[src/rtl/hazard_scoreboard_pkg.sv]
// hazard_scoreboard_pkg: forwarding select codes and scoreboard entry type.
// Entry rd field is sized for the widest supported register file (REG_W <= 8).
package hazard_scoreboard_pkg;
    localparam logic [1:0] FWD_RF  = 2'd0;
    localparam logic [1:0] FWD_EX  = 2'd1;
    localparam logic [1:0] FWD_MEM = 2'd2;
    localparam logic [1:0] FWD_WB  = 2'd3;
    localparam int RD_W = 8;
    typedef struct packed {
        logic            v;
        logic [RD_W-1:0] rd;
        logic            wr;
        logic            ld;
    } sb_entry_t;
endpackage

[src/rtl/sb_src_match.sv]
// sb_src_match: youngest in-flight writer of one source operand.
module sb_src_match
    import hazard_scoreboard_pkg::*;
#(
    parameter int REG_W = 3,
    parameter int DEPTH = 4
) (
    input  logic [REG_W-1:0]               addr_i,
    input  logic                           used_i,
    input  sb_entry_t [DEPTH-1:0]          entries_i,
    output logic [$clog2(DEPTH)-1:0]       idx_o,
    output logic                           found_o,
    output logic                           ld_o
);
    localparam int IW = $clog2(DEPTH);
    // Scan oldest to youngest so the youngest match overwrites the rest.
    always_comb begin
        idx_o   = '0;
        found_o = 1'b0;
        ld_o    = 1'b0;
        for (int i = DEPTH - 1; i >= 0; i--) begin
            if (used_i && entries_i[i].v && entries_i[i].wr && entries_i[i].rd == RD_W'(addr_i)) begin
                idx_o   = IW'(i);
                found_o = 1'b1;
                ld_o    = entries_i[i].ld;
            end
        end
    end
endmodule

[src/rtl/hazard_scoreboard.sv]
// hazard_scoreboard: decode-side destination scoreboard producing stall, bubble,
// flush and forwarding controls, with saturating stall/flush event counters.
module hazard_scoreboard
    import hazard_scoreboard_pkg::*;
#(
    parameter int REG_W     = 3,
    parameter int DEPTH     = 4,
    parameter int FLUSH_CYC = 1,
    parameter int FWD_EN    = 1,
    parameter int CNT_W     = 16
) (
    input  logic             clk,
    input  logic             rst,
    input  logic             issue_valid,
    input  logic [REG_W-1:0] rs_addr,
    input  logic             rs_used,
    input  logic [REG_W-1:0] rt_addr,
    input  logic             rt_used,
    input  logic [REG_W-1:0] rd_addr,
    input  logic             rd_write,
    input  logic             is_load,
    input  logic             ctrl_xfer,
    output logic             stall,
    output logic             insert_nop,
    output logic [1:0]       fwd_rs_sel,
    output logic [1:0]       fwd_rt_sel,
    output logic [CNT_W-1:0] stall_cnt,
    output logic [CNT_W-1:0] flush_cnt
);
    localparam int IW = $clog2(DEPTH);
    sb_entry_t [DEPTH-1:0] sb_q, sb_d;
    logic [2:0]       flush_q, flush_d;
    logic [CNT_W-1:0] stall_cnt_q, stall_cnt_d, flush_cnt_q, flush_cnt_d;
    logic [IW-1:0]    rs_idx, rt_idx;
    logic             rs_hit, rt_hit, rs_ld, rt_ld, rs_haz, rt_haz, flushing, accept;

    sb_src_match #(.REG_W(REG_W), .DEPTH(DEPTH)) u_rs (
        .addr_i(rs_addr), .used_i(rs_used), .entries_i(sb_q),
        .idx_o(rs_idx), .found_o(rs_hit), .ld_o(rs_ld)
    );
    sb_src_match #(.REG_W(REG_W), .DEPTH(DEPTH)) u_rt (
        .addr_i(rt_addr), .used_i(rt_used), .entries_i(sb_q),
        .idx_o(rt_idx), .found_o(rt_hit), .ld_o(rt_ld)
    );

    // With forwarding only a load still in EX blocks; without it any writer not yet past WB does.
    always_comb begin
        flushing    = flush_q != 3'd0;
        rs_haz      = FWD_EN != 0 ? rs_hit && rs_idx == '0 && rs_ld : rs_hit && rs_idx <= IW'(DEPTH - 2);
        rt_haz      = FWD_EN != 0 ? rt_hit && rt_idx == '0 && rt_ld : rt_hit && rt_idx <= IW'(DEPTH - 2);
        fwd_rs_sel  = (FWD_EN != 0 && rs_hit && rs_idx <= IW'(2) && !(rs_idx == '0 && rs_ld)) ? 2'(rs_idx) + FWD_EX : FWD_RF;
        fwd_rt_sel  = (FWD_EN != 0 && rt_hit && rt_idx <= IW'(2) && !(rt_idx == '0 && rt_ld)) ? 2'(rt_idx) + FWD_EX : FWD_RF;
        stall       = (rs_haz || rt_haz) && issue_valid && !flushing;
        insert_nop  = stall || flushing;
        accept      = issue_valid && !stall && !flushing;
        sb_d        = {sb_q[DEPTH-2:0], accept ? sb_entry_t'{v: 1'b1, rd: RD_W'(rd_addr), wr: rd_write, ld: is_load} : sb_entry_t'('0)};
        flush_d     = (accept && ctrl_xfer) ? 3'(FLUSH_CYC) : flush_q - 3'(flushing);
        stall_cnt_d = stall_cnt_q + CNT_W'(stall && !(&stall_cnt_q));
        flush_cnt_d = flush_cnt_q + CNT_W'(flushing && !(&flush_cnt_q));
    end

    always_ff @(posedge clk) begin
        if (rst) begin
            sb_q        <= '0;
            flush_q     <= 3'd0;
            stall_cnt_q <= '0;
            flush_cnt_q <= '0;
        end else begin
            sb_q        <= sb_d;
            flush_q     <= flush_d;
            stall_cnt_q <= stall_cnt_d;
            flush_cnt_q <= flush_cnt_d;
        end
    end

    assign stall_cnt = stall_cnt_q;
    assign flush_cnt = flush_cnt_q;
endmodule

[config.mk]
export PLATFORM = asap7
export DESIGN_NAME = hazard_scoreboard
export DESIGN_NICKNAME = d
export VERILOG_FILES = /design/src/rtl/hazard_scoreboard_pkg.sv /design/src/rtl/sb_src_match.sv /design/src/rtl/hazard_scoreboard.sv
export SDC_FILE = /design/constraint.sdc
export NUM_CORES = 1
export LEC_CHECK = 0
export BUFFER_PORTS_ARGS = -buffer_cell BUFx2_ASAP7_75t_R
export CAP_MARGIN = 15
export CORE_ASPECT_RATIO = 0.5
export CORE_MARGIN = 0.5
export CORE_UTILIZATION = 55
export CORNER = BC
export DETAILED_ROUTE_END_ITERATION = 8
export PLACE_DENSITY_LB_ADDON = 0.15
export SLEW_MARGIN = 20
export SYNTH_ARGS = -nofsm -noshare
export SYNTH_HDL_FRONTEND = slang
export SYNTH_SLANG_ARGS = --single-unit
[constraint.sdc]
# times in ps, capacitances in fF
create_clock -name clk -period 236 [get_ports clk]
set_clock_uncertainty 5 [all_clocks]
set_input_delay 11.8 -clock clk [delete_from_list [all_inputs] [get_ports clk]]
set_output_delay 11.8 -clock clk [all_outputs]
set_load 0.5 [all_outputs]
[asap7_excerpts/config.mk]
# Excerpt of asap7/config.mk
# The design's config.mk overrides what is set with ?=.
export DONT_USE_CELLS          = *x1p*_ASAP7* *xp*_ASAP7*
export DONT_USE_CELLS          += SDF* ICG*
export MIN_ROUTING_LAYER       ?= M2
export MIN_CLK_ROUTING_LAYER   ?= M4
export MAX_ROUTING_LAYER       ?= M7
[asap7_excerpts/tech.lef]
# Excerpt of asap7/lef/asap7_tech_1x_201209.lef
LAYER M2
  TYPE ROUTING ;
  DIRECTION HORIZONTAL ;
  WIDTH 0.018 ;
  PITCH 0.045 0.036 ;
END M2
LAYER M3
  TYPE ROUTING ;
  DIRECTION VERTICAL ;
  PITCH 0.036 ;
  WIDTH 0.018 ;
END M3
LAYER M4
  TYPE ROUTING ;
  DIRECTION HORIZONTAL ;
  PITCH 0.048 ;
  WIDTH 0.024 ;
END M4
LAYER M5
  TYPE ROUTING ;
  DIRECTION VERTICAL ;
  PITCH 0.048 ;
  WIDTH 0.024 ;
END M5
LAYER M6
  TYPE ROUTING ;
  DIRECTION HORIZONTAL ;
  PITCH 0.064 ;
  WIDTH 0.032 ;
END M6
LAYER M7
  TYPE ROUTING ;
  DIRECTION VERTICAL ;
  PITCH 0.064 ;
  WIDTH 0.032 ;
  TYPE ROUTING ;
  DIRECTION VERTICAL ;
END M7
# Excerpt of asap7/lef/asap7sc7p5t_28_R_1x_220121a.lef
SITE asap7sc7p5t
  CLASS CORE ;
  SIZE 0.054 BY 0.270 ;
END asap7sc7p5t
[asap7_excerpts/setRC.tcl]
# Excerpt of asap7/setRC.tcl
# kohm/um and fF/um, for estimates until the routed wires are extracted.
set_layer_rc -layer M2 -resistance 4.62311E-02 -capacitance 1.84542E-01
set_layer_rc -layer M3 -resistance 3.63251E-02 -capacitance 1.53955E-01
set_layer_rc -layer M4 -resistance 2.03083E-02 -capacitance 1.89434E-01
set_layer_rc -layer M5 -resistance 1.93005E-02 -capacitance 1.71593E-01
set_layer_rc -layer M6 -resistance 1.18619E-02 -capacitance 1.76146E-01
set_layer_rc -layer M7 -resistance 1.25311E-02 -capacitance 1.47030E-01
set_wire_rc -signal -resistance 3.23151E-02 -capacitance 1.73323E-01
set_wire_rc -clock -resistance 5.13971E-02 -capacitance 1.44549E-01
[asap7_excerpts/cells.lib]
/* Parts of the Liberty data used for synthesis and timing (excerpt, values as in the source).
   Cells: for some kinds of gate, the type with the most instances after synthesis (run 1). It also
   covers part of the worst setup path after synthesis (run 1). Some of that path's arcs have their
   delay table, with only the index points near the path's slews and loads. Where several tables fit
   an arc's edges, the slowest sets its delay; tables that set no delay on this path are left out.
   The other tables are samples, cut to their first index points. Units and nominal conditions, the
   same in each file, are given once. Other cells, attributes and tables are omitted. */
/* asap7/lib/NLDM/asap7sc7p5t_AO_RVT_FF_nldm_211120.lib.gz */
library (asap7sc7p5t_AO_RVT_FF_nldm_211120) {
  delay_model : table_lookup;
  capacitive_load_unit (1,ff);
  leakage_power_unit : "1pW";
  time_unit : "1ps";
  voltage_unit : "1V";
  nom_temperature : 0;
  nom_voltage : 0.77;
  operating_conditions (PVT_0P77V_0C) {
    process : 1;
    temperature : 0;
    voltage : 0.77;
  }
  lu_table_template (delay_template_7x7_x1) {
    variable_1 : input_net_transition;
    variable_2 : total_output_net_capacitance;
  }
  cell (AO221x1_ASAP7_75t_R) {
    area : 0.1458;
    pin (Y) {
      direction : output;
      function : "(A1 * A2) + (B1 * B2) + (C)";
      timing () {
        related_pin : "A2";
        timing_sense : positive_unate;
        timing_type : combinational;
        when : "(A1 * B1 * !B2 * !C)";
        cell_fall (delay_template_7x7_x1) {
          index_1 ("10, 20, 40");
          index_2 ("0.72, 1.44");
          values ( \
            "22.137, 24.7101", \
            "23.9489, 26.5192", \
            "26.7711, 29.3771" \
          );
        }
      }
    }
    pin (A1) {
      direction : input;
      capacitance : 0.524398;
      rise_capacitance : 0.51688;
      fall_capacitance : 0.524398;
    }
    pin (A2) {
      direction : input;
      capacitance : 0.490212;
      rise_capacitance : 0.487368;
      fall_capacitance : 0.490212;
    }
    pin (B1) {
      direction : input;
      capacitance : 0.570435;
      rise_capacitance : 0.570421;
      fall_capacitance : 0.570435;
    }
    pin (B2) {
      direction : input;
      capacitance : 0.537586;
      rise_capacitance : 0.537586;
      fall_capacitance : 0.532511;
    }
    pin (C) {
      direction : input;
      capacitance : 0.534412;
      rise_capacitance : 0.526688;
      fall_capacitance : 0.534412;
    }
  }
}
/* asap7/lib/NLDM/asap7sc7p5t_INVBUF_RVT_FF_nldm_220122.lib.gz */
library (asap7sc7p5t_INVBUF_RVT_FF_nldm_211120) {
  lu_table_template (delay_template_7x7_x1) {
    variable_1 : input_net_transition;
    variable_2 : total_output_net_capacitance;
  }
  cell (BUFx6f_ASAP7_75t_R) {
    area : 0.1458;
    pin (Y) {
      direction : output;
      function : "A";
      timing () {
        related_pin : "A";
        timing_sense : positive_unate;
        timing_type : combinational;
        cell_fall (delay_template_7x7_x1) {
          index_1 ("5, 10, 20");
          index_2 ("2.88, 5.76, 11.52");
          values ( \
            "11.6621, 13.293, 16.0337", \
            "13.3651, 14.9841, 17.745", \
            "16.4406, 18.0847, 20.795" \
          );
        }
      }
    }
    pin (A) {
      direction : input;
      capacitance : 1.33316;
      rise_capacitance : 1.33316;
      fall_capacitance : 1.32962;
    }
  }
  cell (INVx1_ASAP7_75t_R) {
    area : 0.04374;
    leakage_power () {
      value : 32.6162;
    }
    pin (Y) {
      direction : output;
      function : "!A";
    }
    pin (A) {
      direction : input;
      capacitance : 0.683716;
      rise_capacitance : 0.683678;
      fall_capacitance : 0.683716;
    }
  }
}
/* asap7/lib/NLDM/asap7sc7p5t_SIMPLE_RVT_FF_nldm_211120.lib.gz */
library (asap7sc7p5t_SIMPLE_RVT_FF_nldm_250407) {
  lu_table_template (delay_template_7x7) {
    variable_1 : input_net_transition;
    variable_2 : total_output_net_capacitance;
  }
  cell (NAND2x1_ASAP7_75t_R) {
    area : 0.08748;
    pin (Y) {
      direction : output;
      function : "(!A) + (!B)";
      timing () {
        related_pin : "B";
        timing_sense : negative_unate;
        timing_type : combinational;
        cell_rise (delay_template_7x7) {
          index_1 ("5, 10, 20, 40");
          index_2 ("0.72, 1.44");
          values ( \
            "6.22961, 8.31209", \
            "7.80387, 9.91639", \
            "10.0462, 12.84", \
            "13.3297, 16.99" \
          );
        }
      }
    }
    pin (A) {
      direction : input;
      capacitance : 1.07898;
      rise_capacitance : 1.07898;
      fall_capacitance : 1.04531;
    }
    pin (B) {
      direction : input;
      capacitance : 1.08055;
      rise_capacitance : 1.07894;
      fall_capacitance : 1.08055;
    }
  }
  cell (NOR2x1_ASAP7_75t_R) {
    area : 0.08748;
    cell_leakage_power : 45.8729;
    leakage_power () {
      value : 45.8729;
    }
    pin (Y) {
      direction : output;
      function : "(!A * !B)";
    }
    pin (A) {
      direction : input;
      capacitance : 1.08944;
      rise_capacitance : 1.05275;
      fall_capacitance : 1.08944;
    }
    pin (B) {
      direction : input;
      capacitance : 1.10419;
      rise_capacitance : 1.10419;
      fall_capacitance : 1.10223;
    }
  }
  cell (OR4x1_ASAP7_75t_R) {
    area : 0.10206;
    pin (Y) {
      direction : output;
      function : "(A) + (B) + (C) + (D)";
      timing () {
        related_pin : "D";
        timing_sense : positive_unate;
        timing_type : combinational;
        cell_fall (delay_template_7x7) {
          index_1 ("5, 10, 20");
          index_2 ("0.72, 1.44, 2.88");
          values ( \
            "25.4774, 28.3551, 33.0621", \
            "26.2724, 29.148, 33.85", \
            "27.7786, 30.6621, 35.3639" \
          );
        }
      }
    }
    pin (A) {
      direction : input;
      capacitance : 0.65693;
      rise_capacitance : 0.65693;
      fall_capacitance : 0.65538;
    }
    pin (B) {
      direction : input;
      capacitance : 0.613645;
      rise_capacitance : 0.602144;
      fall_capacitance : 0.613645;
    }
    pin (C) {
      direction : input;
      capacitance : 0.612334;
      rise_capacitance : 0.599666;
      fall_capacitance : 0.612334;
    }
    pin (D) {
      direction : input;
      capacitance : 0.630443;
      rise_capacitance : 0.61667;
      fall_capacitance : 0.630443;
    }
  }
  cell (XNOR2x1_ASAP7_75t_R) {
    area : 0.17496;
    pin (Y) {
      direction : output;
      function : "(A * B) + (!A * !B)";
      timing () {
        related_pin : "A";
        timing_sense : positive_unate;
        timing_type : combinational;
        when : "B";
        cell_fall (delay_template_7x7) {
          index_1 ("40, 80, 160");
          index_2 ("0.72, 1.44, 2.88");
          values ( \
            "21.1143, 22.8167, 25.9073", \
            "26.4482, 28.2472, 31.4364", \
            "33.6623, 35.6837, 39.1145" \
          );
        }
      }
    }
    pin (A) {
      direction : input;
      capacitance : 1.68122;
      rise_capacitance : 1.63658;
      fall_capacitance : 1.68122;
    }
    pin (B) {
      direction : input;
      capacitance : 1.69924;
      rise_capacitance : 1.68495;
      fall_capacitance : 1.69924;
    }
  }
}
/* asap7/lib/NLDM/asap7sc7p5t_SEQ_RVT_FF_nldm_220123.lib */
library (asap7sc7p5t_SEQ_RVT_FF_nldm_220123) {
  lu_table_template (delay_template_7x7) {
    variable_1 : input_net_transition;
    variable_2 : total_output_net_capacitance;
  }
  power_lut_template (passive_power_template_7x1) {
    variable_1 : input_transition_time;
  }
  cell (DFFHQNx1_ASAP7_75t_R) {
    area : 0.2916;
    leakage_power () {
      value : 150.698;
    }
    pin (QN) {
      direction : output;
      function : "IQN";
      timing () {
        related_pin : "CLK";
        timing_sense : non_unate;
        timing_type : rising_edge;
        cell_fall (delay_template_7x7) {
          index_1 ("5, 10, 20");
          index_2 ("5.76, 11.52");
          values ( \
            "50.4255, 65.2031", \
            "51.954, 66.7169", \
            "54.6668, 69.46" \
          );
        }
      }
    }
    pin (CLK) {
      direction : input;
      capacitance : 0.52201;
      rise_capacitance : 0.517449;
      fall_capacitance : 0.52201;
      internal_power () {
        when : "(!D * !QN)";
        fall_power (passive_power_template_7x1) {
          index_1 ("5, 10, 20");
          values ( \
            "0.729938, 0.724046, 0.718802" \
          );
        }
      }
    }
    pin (D) {
      direction : input;
      capacitance : 0.62135;
      rise_capacitance : 0.62135;
      fall_capacitance : 0.619256;
    }
    ff (IQN,IQNN) {
      clocked_on : "CLK";
      next_state : "!D";
    }
  }
}
[Use of the excerpt's cells after synthesis (run 1)]
Instances and area
  DFFHQNx1: number 51, area 14.872 um^2
  INVx1: number 42, area 1.837 um^2
  NOR2x1: number 23, area 2.012 um^2
  OR4x1: number 11, area 1.123 um^2
  NAND2x1: number 7, area 0.612 um^2
  XNOR2x1: number 6, area 1.050 um^2
  BUFx6f: number 2, area 0.292 um^2
  AO221x1: number 1, area 0.146 um^2
  types not in the excerpt (24): number 156, area 17.598 um^2
  total: number 299, area 39.541 um^2

[Cell delays on the worst setup path before layout (run 1)]
OpenSTA, ideal clock, no wires.
Launch
  path kind: register -> register
  launch clock arrival: 0.0 ps
Arcs
  DFFHQNx1: timing arc CLK to QN, edge in and out rise to fall, slew at the input 0.0 ps, fanout 5, load 6.44 fF, arc delay 50.7 ps
  XNOR2x1: timing arc A to Y, edge in and out fall to fall, slew at the input 41.4 ps, fanout 1, load 0.56 fF, arc delay 20.9 ps
  OR5x2: timing arc E to Y, edge in and out fall to fall, slew at the input 11.2 ps, fanout 4, load 2.70 fF, arc delay 42.9 ps
  AO221x1: timing arc A2 to Y, edge in and out fall to fall, slew at the input 17.5 ps, fanout 1, load 1.33 fF, arc delay 25.7 ps
  BUFx6f: timing arc A to Y, edge in and out fall to fall, slew at the input 11.8 ps, fanout 8, load 7.07 fF, arc delay 16.2 ps
  BUFx12f: timing arc A to Y, edge in and out fall to fall, slew at the input 9.5 ps, fanout 10, load 9.76 fF, arc delay 14.9 ps
  OR4x1: timing arc D to Y, edge in and out fall to fall, slew at the input 8.5 ps, fanout 1, load 1.08 fF, arc delay 27.5 ps
  NAND2x1: timing arc B to Y, edge in and out fall to rise, slew at the input 11.9 ps, fanout 1, load 0.62 fF, arc delay 7.9 ps
End of the path
  arrival: 206.6 ps
  required time: 215.6 ps
  path slack: 8.9 ps

==> metrics.csv, run 1 <==
metric,value,unit
post-route-min-period,230,ps
peakVddDrop,4.94,mV
m2Wirelength,266,um
ys_seq_area_share,37.6,%
m3_length,330,um
worst_pin_slew,87.2,ps
synthCells,299,
place_hpwl,524,um
drt-pass1-iter-count,4,
switching_share,21.5,%
syn2layout_area_growth,21.3,%
drt_iter0_drc,43,
initial_utilization,55.8,%
antennaDiodeCount,0,
status,finished clean,
p_leak,32.3,nW
p_clk_share,39.0,%
wire_per_inst,1.61,um
ios,55,
gp_congestion,0.539,
grt_max_degree,28,
clk_pin_slew,22,ps
hold_violations,0,
fillerInstances,353,
grt_pass1_wl,1110,um
clk_latency,44,ps
core,70.9,um2
clkSinkCount,51,
p_per_area,13300,nW/um2
power_frac_comb,9.0,%
postLayoutCoreUtil,67.7,%
yosysMostFrequentCell,DFFHQNx1,
die_area,90.9,um2
avgViaCountPerCell,6.64,
yosysTopAreaCell,DFFHQNx1,
cts_inserted_buffers,5,
io_buffers,54,
synth-async-reset-ratio,0,%
fp-row-count,22,
cts_root_buffer,BUFx4,
finalNonFillerCells,428,
power_switching,0.137,mW
seqPwrFrac,52.0,%
setup_violations,0,
hold_class,in -> reg,
grt_usage,9.66,%
crit_path_end_kind,output port,
synthTopCellsByCount,"DFFHQNx1 (51), INVx1 (42), NOR2x1 (23)",
start_kind,flip-flop,
p_int,0.502,mW
fin_hold_ws,2.32,ps
syn_nets,316,
place_inst,398,
slowest_delay,53,ps
crit_slowest_cell,DFFHQNx2,
path_class,reg -> out,
timing.final.max_slew_violations,0,
syn_avg_cell_area,0.132,um2
drc,0,
nets,400,
total_power,0.639,mW
critPathTopFamily,flip-flops,
vias,2841,
worst-path-max-fanout,3,
wirelength,689,um
required,219,ps
chipHeight,7.00,um
fin_ws,5.73,ps
syn_area,39.5,um2
clk_path_buf_depth,2,
path_cells,BUFx6f -> XOR2x2 -> AND5x2 -> NOR2x1 -> AO22x1 -> BUFx2,
fin_crit_sh,97.6,%
route.m4.wl,72,um
maxCapViolCount,0,
drive_above_1_share,43.8,%
route.antenna.remaining_nets,0,
cts_tree,done,
synth-seq-cells,51,
cp.arrival,213,ps
overflow,0,
synth_cell_types,32,
first_global_vias,2666,
dp_slack,15.6,ps
fmax,4340,MHz
max_slew_margin,72.7,%
top_layer_used,M5,
die_x,13.0,um
yosysWarnings,1,
synth.top_cell.area_share,37.6,%
synth_area_leaders,"DFFHQNx1 (38%), XOR2x2 (7.3%), NOR2x1 (5.1%), INVx1 (4.6%), AND3x1 (3.8%)",
ys_dominant_reg_cell,DFFHQNx1,
htreeDepth,2,
path_buf_inv,2,
cell usage in the layout (no fill, tap or decap), types with 5 or more instances in the layout:
master and n:
BUFx2 72, DFFHQNx1 50, INVx1 41, NOR2x1 23
XOR2x2 18, BUFx3 18, AND3x1 17, OA21x2 13
AND2x2 12, OR4x1 11, OR3x1 10, OAI21x1 10
OR2x2 9, AO21x1 8, NAND2x1 7, AOI21x1 7
XNOR2x1 6, AND5x1 6, OA211x2 6, OR5x1 5
XNOR2x2 5, BUFx4 5
power by group through the flow:
stage / clock network [mW] / registers [mW] / logic (mW)
after floorplan: 0 / 0.345 / 0.0347
after global placement: 0 / 0.345 / 0.0494
after detailed placement: 0 / 0.346 / 0.0498
after CTS: 0.252 / 0.332 / 0.0558
after global routing: 0.259 / 0.333 / 0.0595
final: 0.250 / 0.332 / 0.0573
state kept, by name, indices dropped and copies added (netlist names):
name / count
flush_cnt: 16
sb_d: 16
stall_cnt: 16
flush_q: 3
what timing repair did:
action                     4_1_cts  5_1_grt
setup endpoints to repair        1        3
setup buffers                    1        4
resized for setup                0        4
pin swaps                        0        2
hold endpoints to repair         6        0
hold buffers                    17        0
worst min-delay path, stage by stage:
cell     delay, ps
BUFx2           11
BUFx3           26
AOI21x1         10
final timing paths:
| kind | start | depth (start not counted) | end | slack (ps) |
|---|---|---|---|---|
| min reg2reg | sb_d[32] | 1 | sb_d[43] | 33 |
| min | rst | 3 | stall_cnt[15] | 2 |
| max | sb_d[14] | 6 | fwd_rt_sel[0] | 6 |
| max reg2reg | sb_d[14] | 7 | stall_cnt[6] | 10 |
cells by family (layout without fill, tap and decap cells):
group,after synthesis,in the layout,share of synthesized area [%]
buffers and inverters,56,141,8.08
xor gates and xnor gates,29,29,12.0
AOI/OAI and AO/OA,52,52,15.3
DFF,51,51,37.6
and+or+nand+nor,111,111,27.1
final cells by class:
type | count | area [um2] | share of cell area [%]
inverters | 42 | 1.85 | 3.86
clock buffers | 8 | 1.25 | 2.61
well taps | 44 | 1.28 | 2.67
multi-input cells | 192 | 21.7 | 45.1
flip-flops and latches | 51 | 14.9 | 31.0
repair buffers | 91 | 7.04 | 14.7
routing by layer:
layer | track usage [%] | up-vias
M7 | 0 | -
M6 | 0 | 0
M5 | 3.02 | 0
M4 | 3.62 | 34
M3 | 19.0 | 156
M2 | 21.5 | 1484
M1 | - | 1167
metrics by stage:
stage | setup TNS, ps | area [um2]
3_5_place_dp | 0 | 44.8
5_1_grt | -0.0933 | 48.0
4_1_cts | 0 | 47.4
3_3_place_gp | 0 | 44.8
6_report | 0 | 48.0
2_1_floorplan | 0 | 39.5
No activity file was read; power rests on OpenSTA's default activity.
==> run 2: changes to the inputs <==
Settings changed: CORE_ASPECT_RATIO 0.5 to default.
==> run 2 against run 1 <==
Net effect:
- largest cell class unchanged
- register-to-register slack is essentially flat
- hold slack gained 0.49 ps
- critical path type unchanged
- combinational power shrank 0.9%
- highest routed layer unchanged
- sequential power is essentially flat
==> metrics.csv, run 2 (synthesis gave the netlist of run 1 again) <==
metric,value,unit
place_hpwl,524,um
hold_class,in -> reg,
clkSinkCount,51,
gp_congestion,0.517,
drc,0,
final_area,48.1,um2
wirelength,685,um
vias,2890,
die_area,89.8,um2
post-route-min-period,229,ps
first_global_vias,2666,
status,finished clean,
clk_pin_slew,34,ps
timing.final.max_slew_violations,0,
die_x,9.48,um
setup_violations,0,
path_class,reg -> out,
grt_max_degree,28,
antennaDiodeCount,0,
syn2layout_area_growth,21.6,%
io_buffers,54,
rsz0062_at_grt,false,
reg2reg_from,sb_d[13],
clk_path_buf_depth,2,
overflow,0,
drive_above_1_share,44.3,%
hold_end,sb_d[21],
route.antenna.remaining_nets,0,
grt_pass1_wl,1120,um
start_kind,flip-flop,
chipHeight,9.48,um
hp-start,issue_valid,
worst_pin_slew,79.4,ps
drt-pass1-iter-count,2,
max_slew_margin,75.2,%
required,219,ps
finalNonFillerCells,446,
htreeDepth,2,
fp-row-count,31,
tns,0,ps
fmax,4360,MHz
maxCapViolCount,0,
drt_iter0_drc,41,
core,70.5,um2
cts_root_buffer,BUFx2,
grt_usage,9.73,%
crit_path_end_kind,output port,
ff2ff_setup_slack,9,ps
avgViaCountPerCell,6.48,
wire_per_inst,1.54,um
fin_crit_sh,97.2,%
p_per_area,12300,nW/um2
cp.arrival,213,ps
peakVddDrop,3.97,mV
p_leak,31.8,nW
holdPathStages,3,
cts_tree,done,
initial_utilization,56.1,%
final_cell_mix,"BUFx2 (76), DFFHQNx1 (48), INVx1 (41)",
r2r_end,stall_cnt[6],
nets,400,
dpl_cell_area,45.2,um2
ios,55,
worst-path-max-fanout,3,
reg2regPathDepth,7,
hold_violations,0,
final_common_cell,BUFx2,
place_inst,416,
cts_inserted_buffers,5,
clk_latency,44,ps
-- run 2: changes by cell type in the layout (fill, tap and decap cells not counted), moves of 2 or more --
cell	before	now
BUFx4	5	0
BUFx2	72	76
BUFx3	18	20
BUFx6f	2	0
DFFHQNx1	50	48
DFFHQNx2	1	3
INVx3	0	2
-- run 2: final cells by class --
type	count	area, um2
clock buffers	6	0.802
clock inverters	2	0.146
fillers	390	22.4
inverters	42	1.85
multi-input cells	192	21.7
flip-flops and latches	51	14.9
well taps	62	1.81
repair buffers	91	6.93
-- run 2: what timing repair did --
item | 4_1_cts | 5_1_grt
cloned | 0 | 0
setup buffers | 5 | 0
pin swaps | 0 | 5
hold buffers | 18 | 0
resized for setup | 3 | 3
endpoints found under the hold margin | 7 | 0
setup endpoints to repair | 3 | 3
-- run 2: worst max-delay path by stage --
stage / cells after the start / slack (ps) / from / endpoint
global route: 6 / 0.1 / sb_d[15] / insert_nop
CTS: 6 / 2 / sb_d[14] / insert_nop
floorplan: 7 / 9 / sb_d[13] / stall_cnt[11]
finish: 6 / 7 / sb_d[15] / fwd_rt_sel[0]
detailed placement: 6 / 13 / sb_d[14] / stall_cnt[9]
global placement: 6 / 14 / sb_d[13] / stall_cnt[9]
-- run 2: per-stage QoR --
stage,hold WS [ps],worst slack [ps],power [mW],utilization (%)
floorplan,9.75,8.94,0.380,-
global placement,21.6,14.3,0.394,64.2
detailed placement,21.7,12.8,0.394,64.2
CTS,1.53,1.82,0.594,68.3
global route,2.27,0.107,0.605,68.2
finish,2.81,6.68,0.592,68.2
-- run 2: metal layers --
layer	wire length [um]	vias up	part of all wire, %	track usage (%)
M7	0	-	0	0
M3	326	139	48	19.4
M6	0	0	0	0
M2	288	1535	42	22.7
M5	23	0	3.4	2.60
M4	47	44	6.9	2.50
M1	-	1172	-	-
-- run 2: power by group --
part,internal [mW],leakage (nW),switching (mW)
combinational,0.0326,22.5,0.0242
sequential,0.329,8.52,0.00485
clock,0.0909,0.772,0.111
-- run 2: worst max-delay path: stages, from the launching register on --
cell and delay [ps]:
DFFHQNx2 54, BUFx3 20, XOR2x2 25, AND5x2 30, NOR2x1 7, AO22x1 19, BUFx2 13
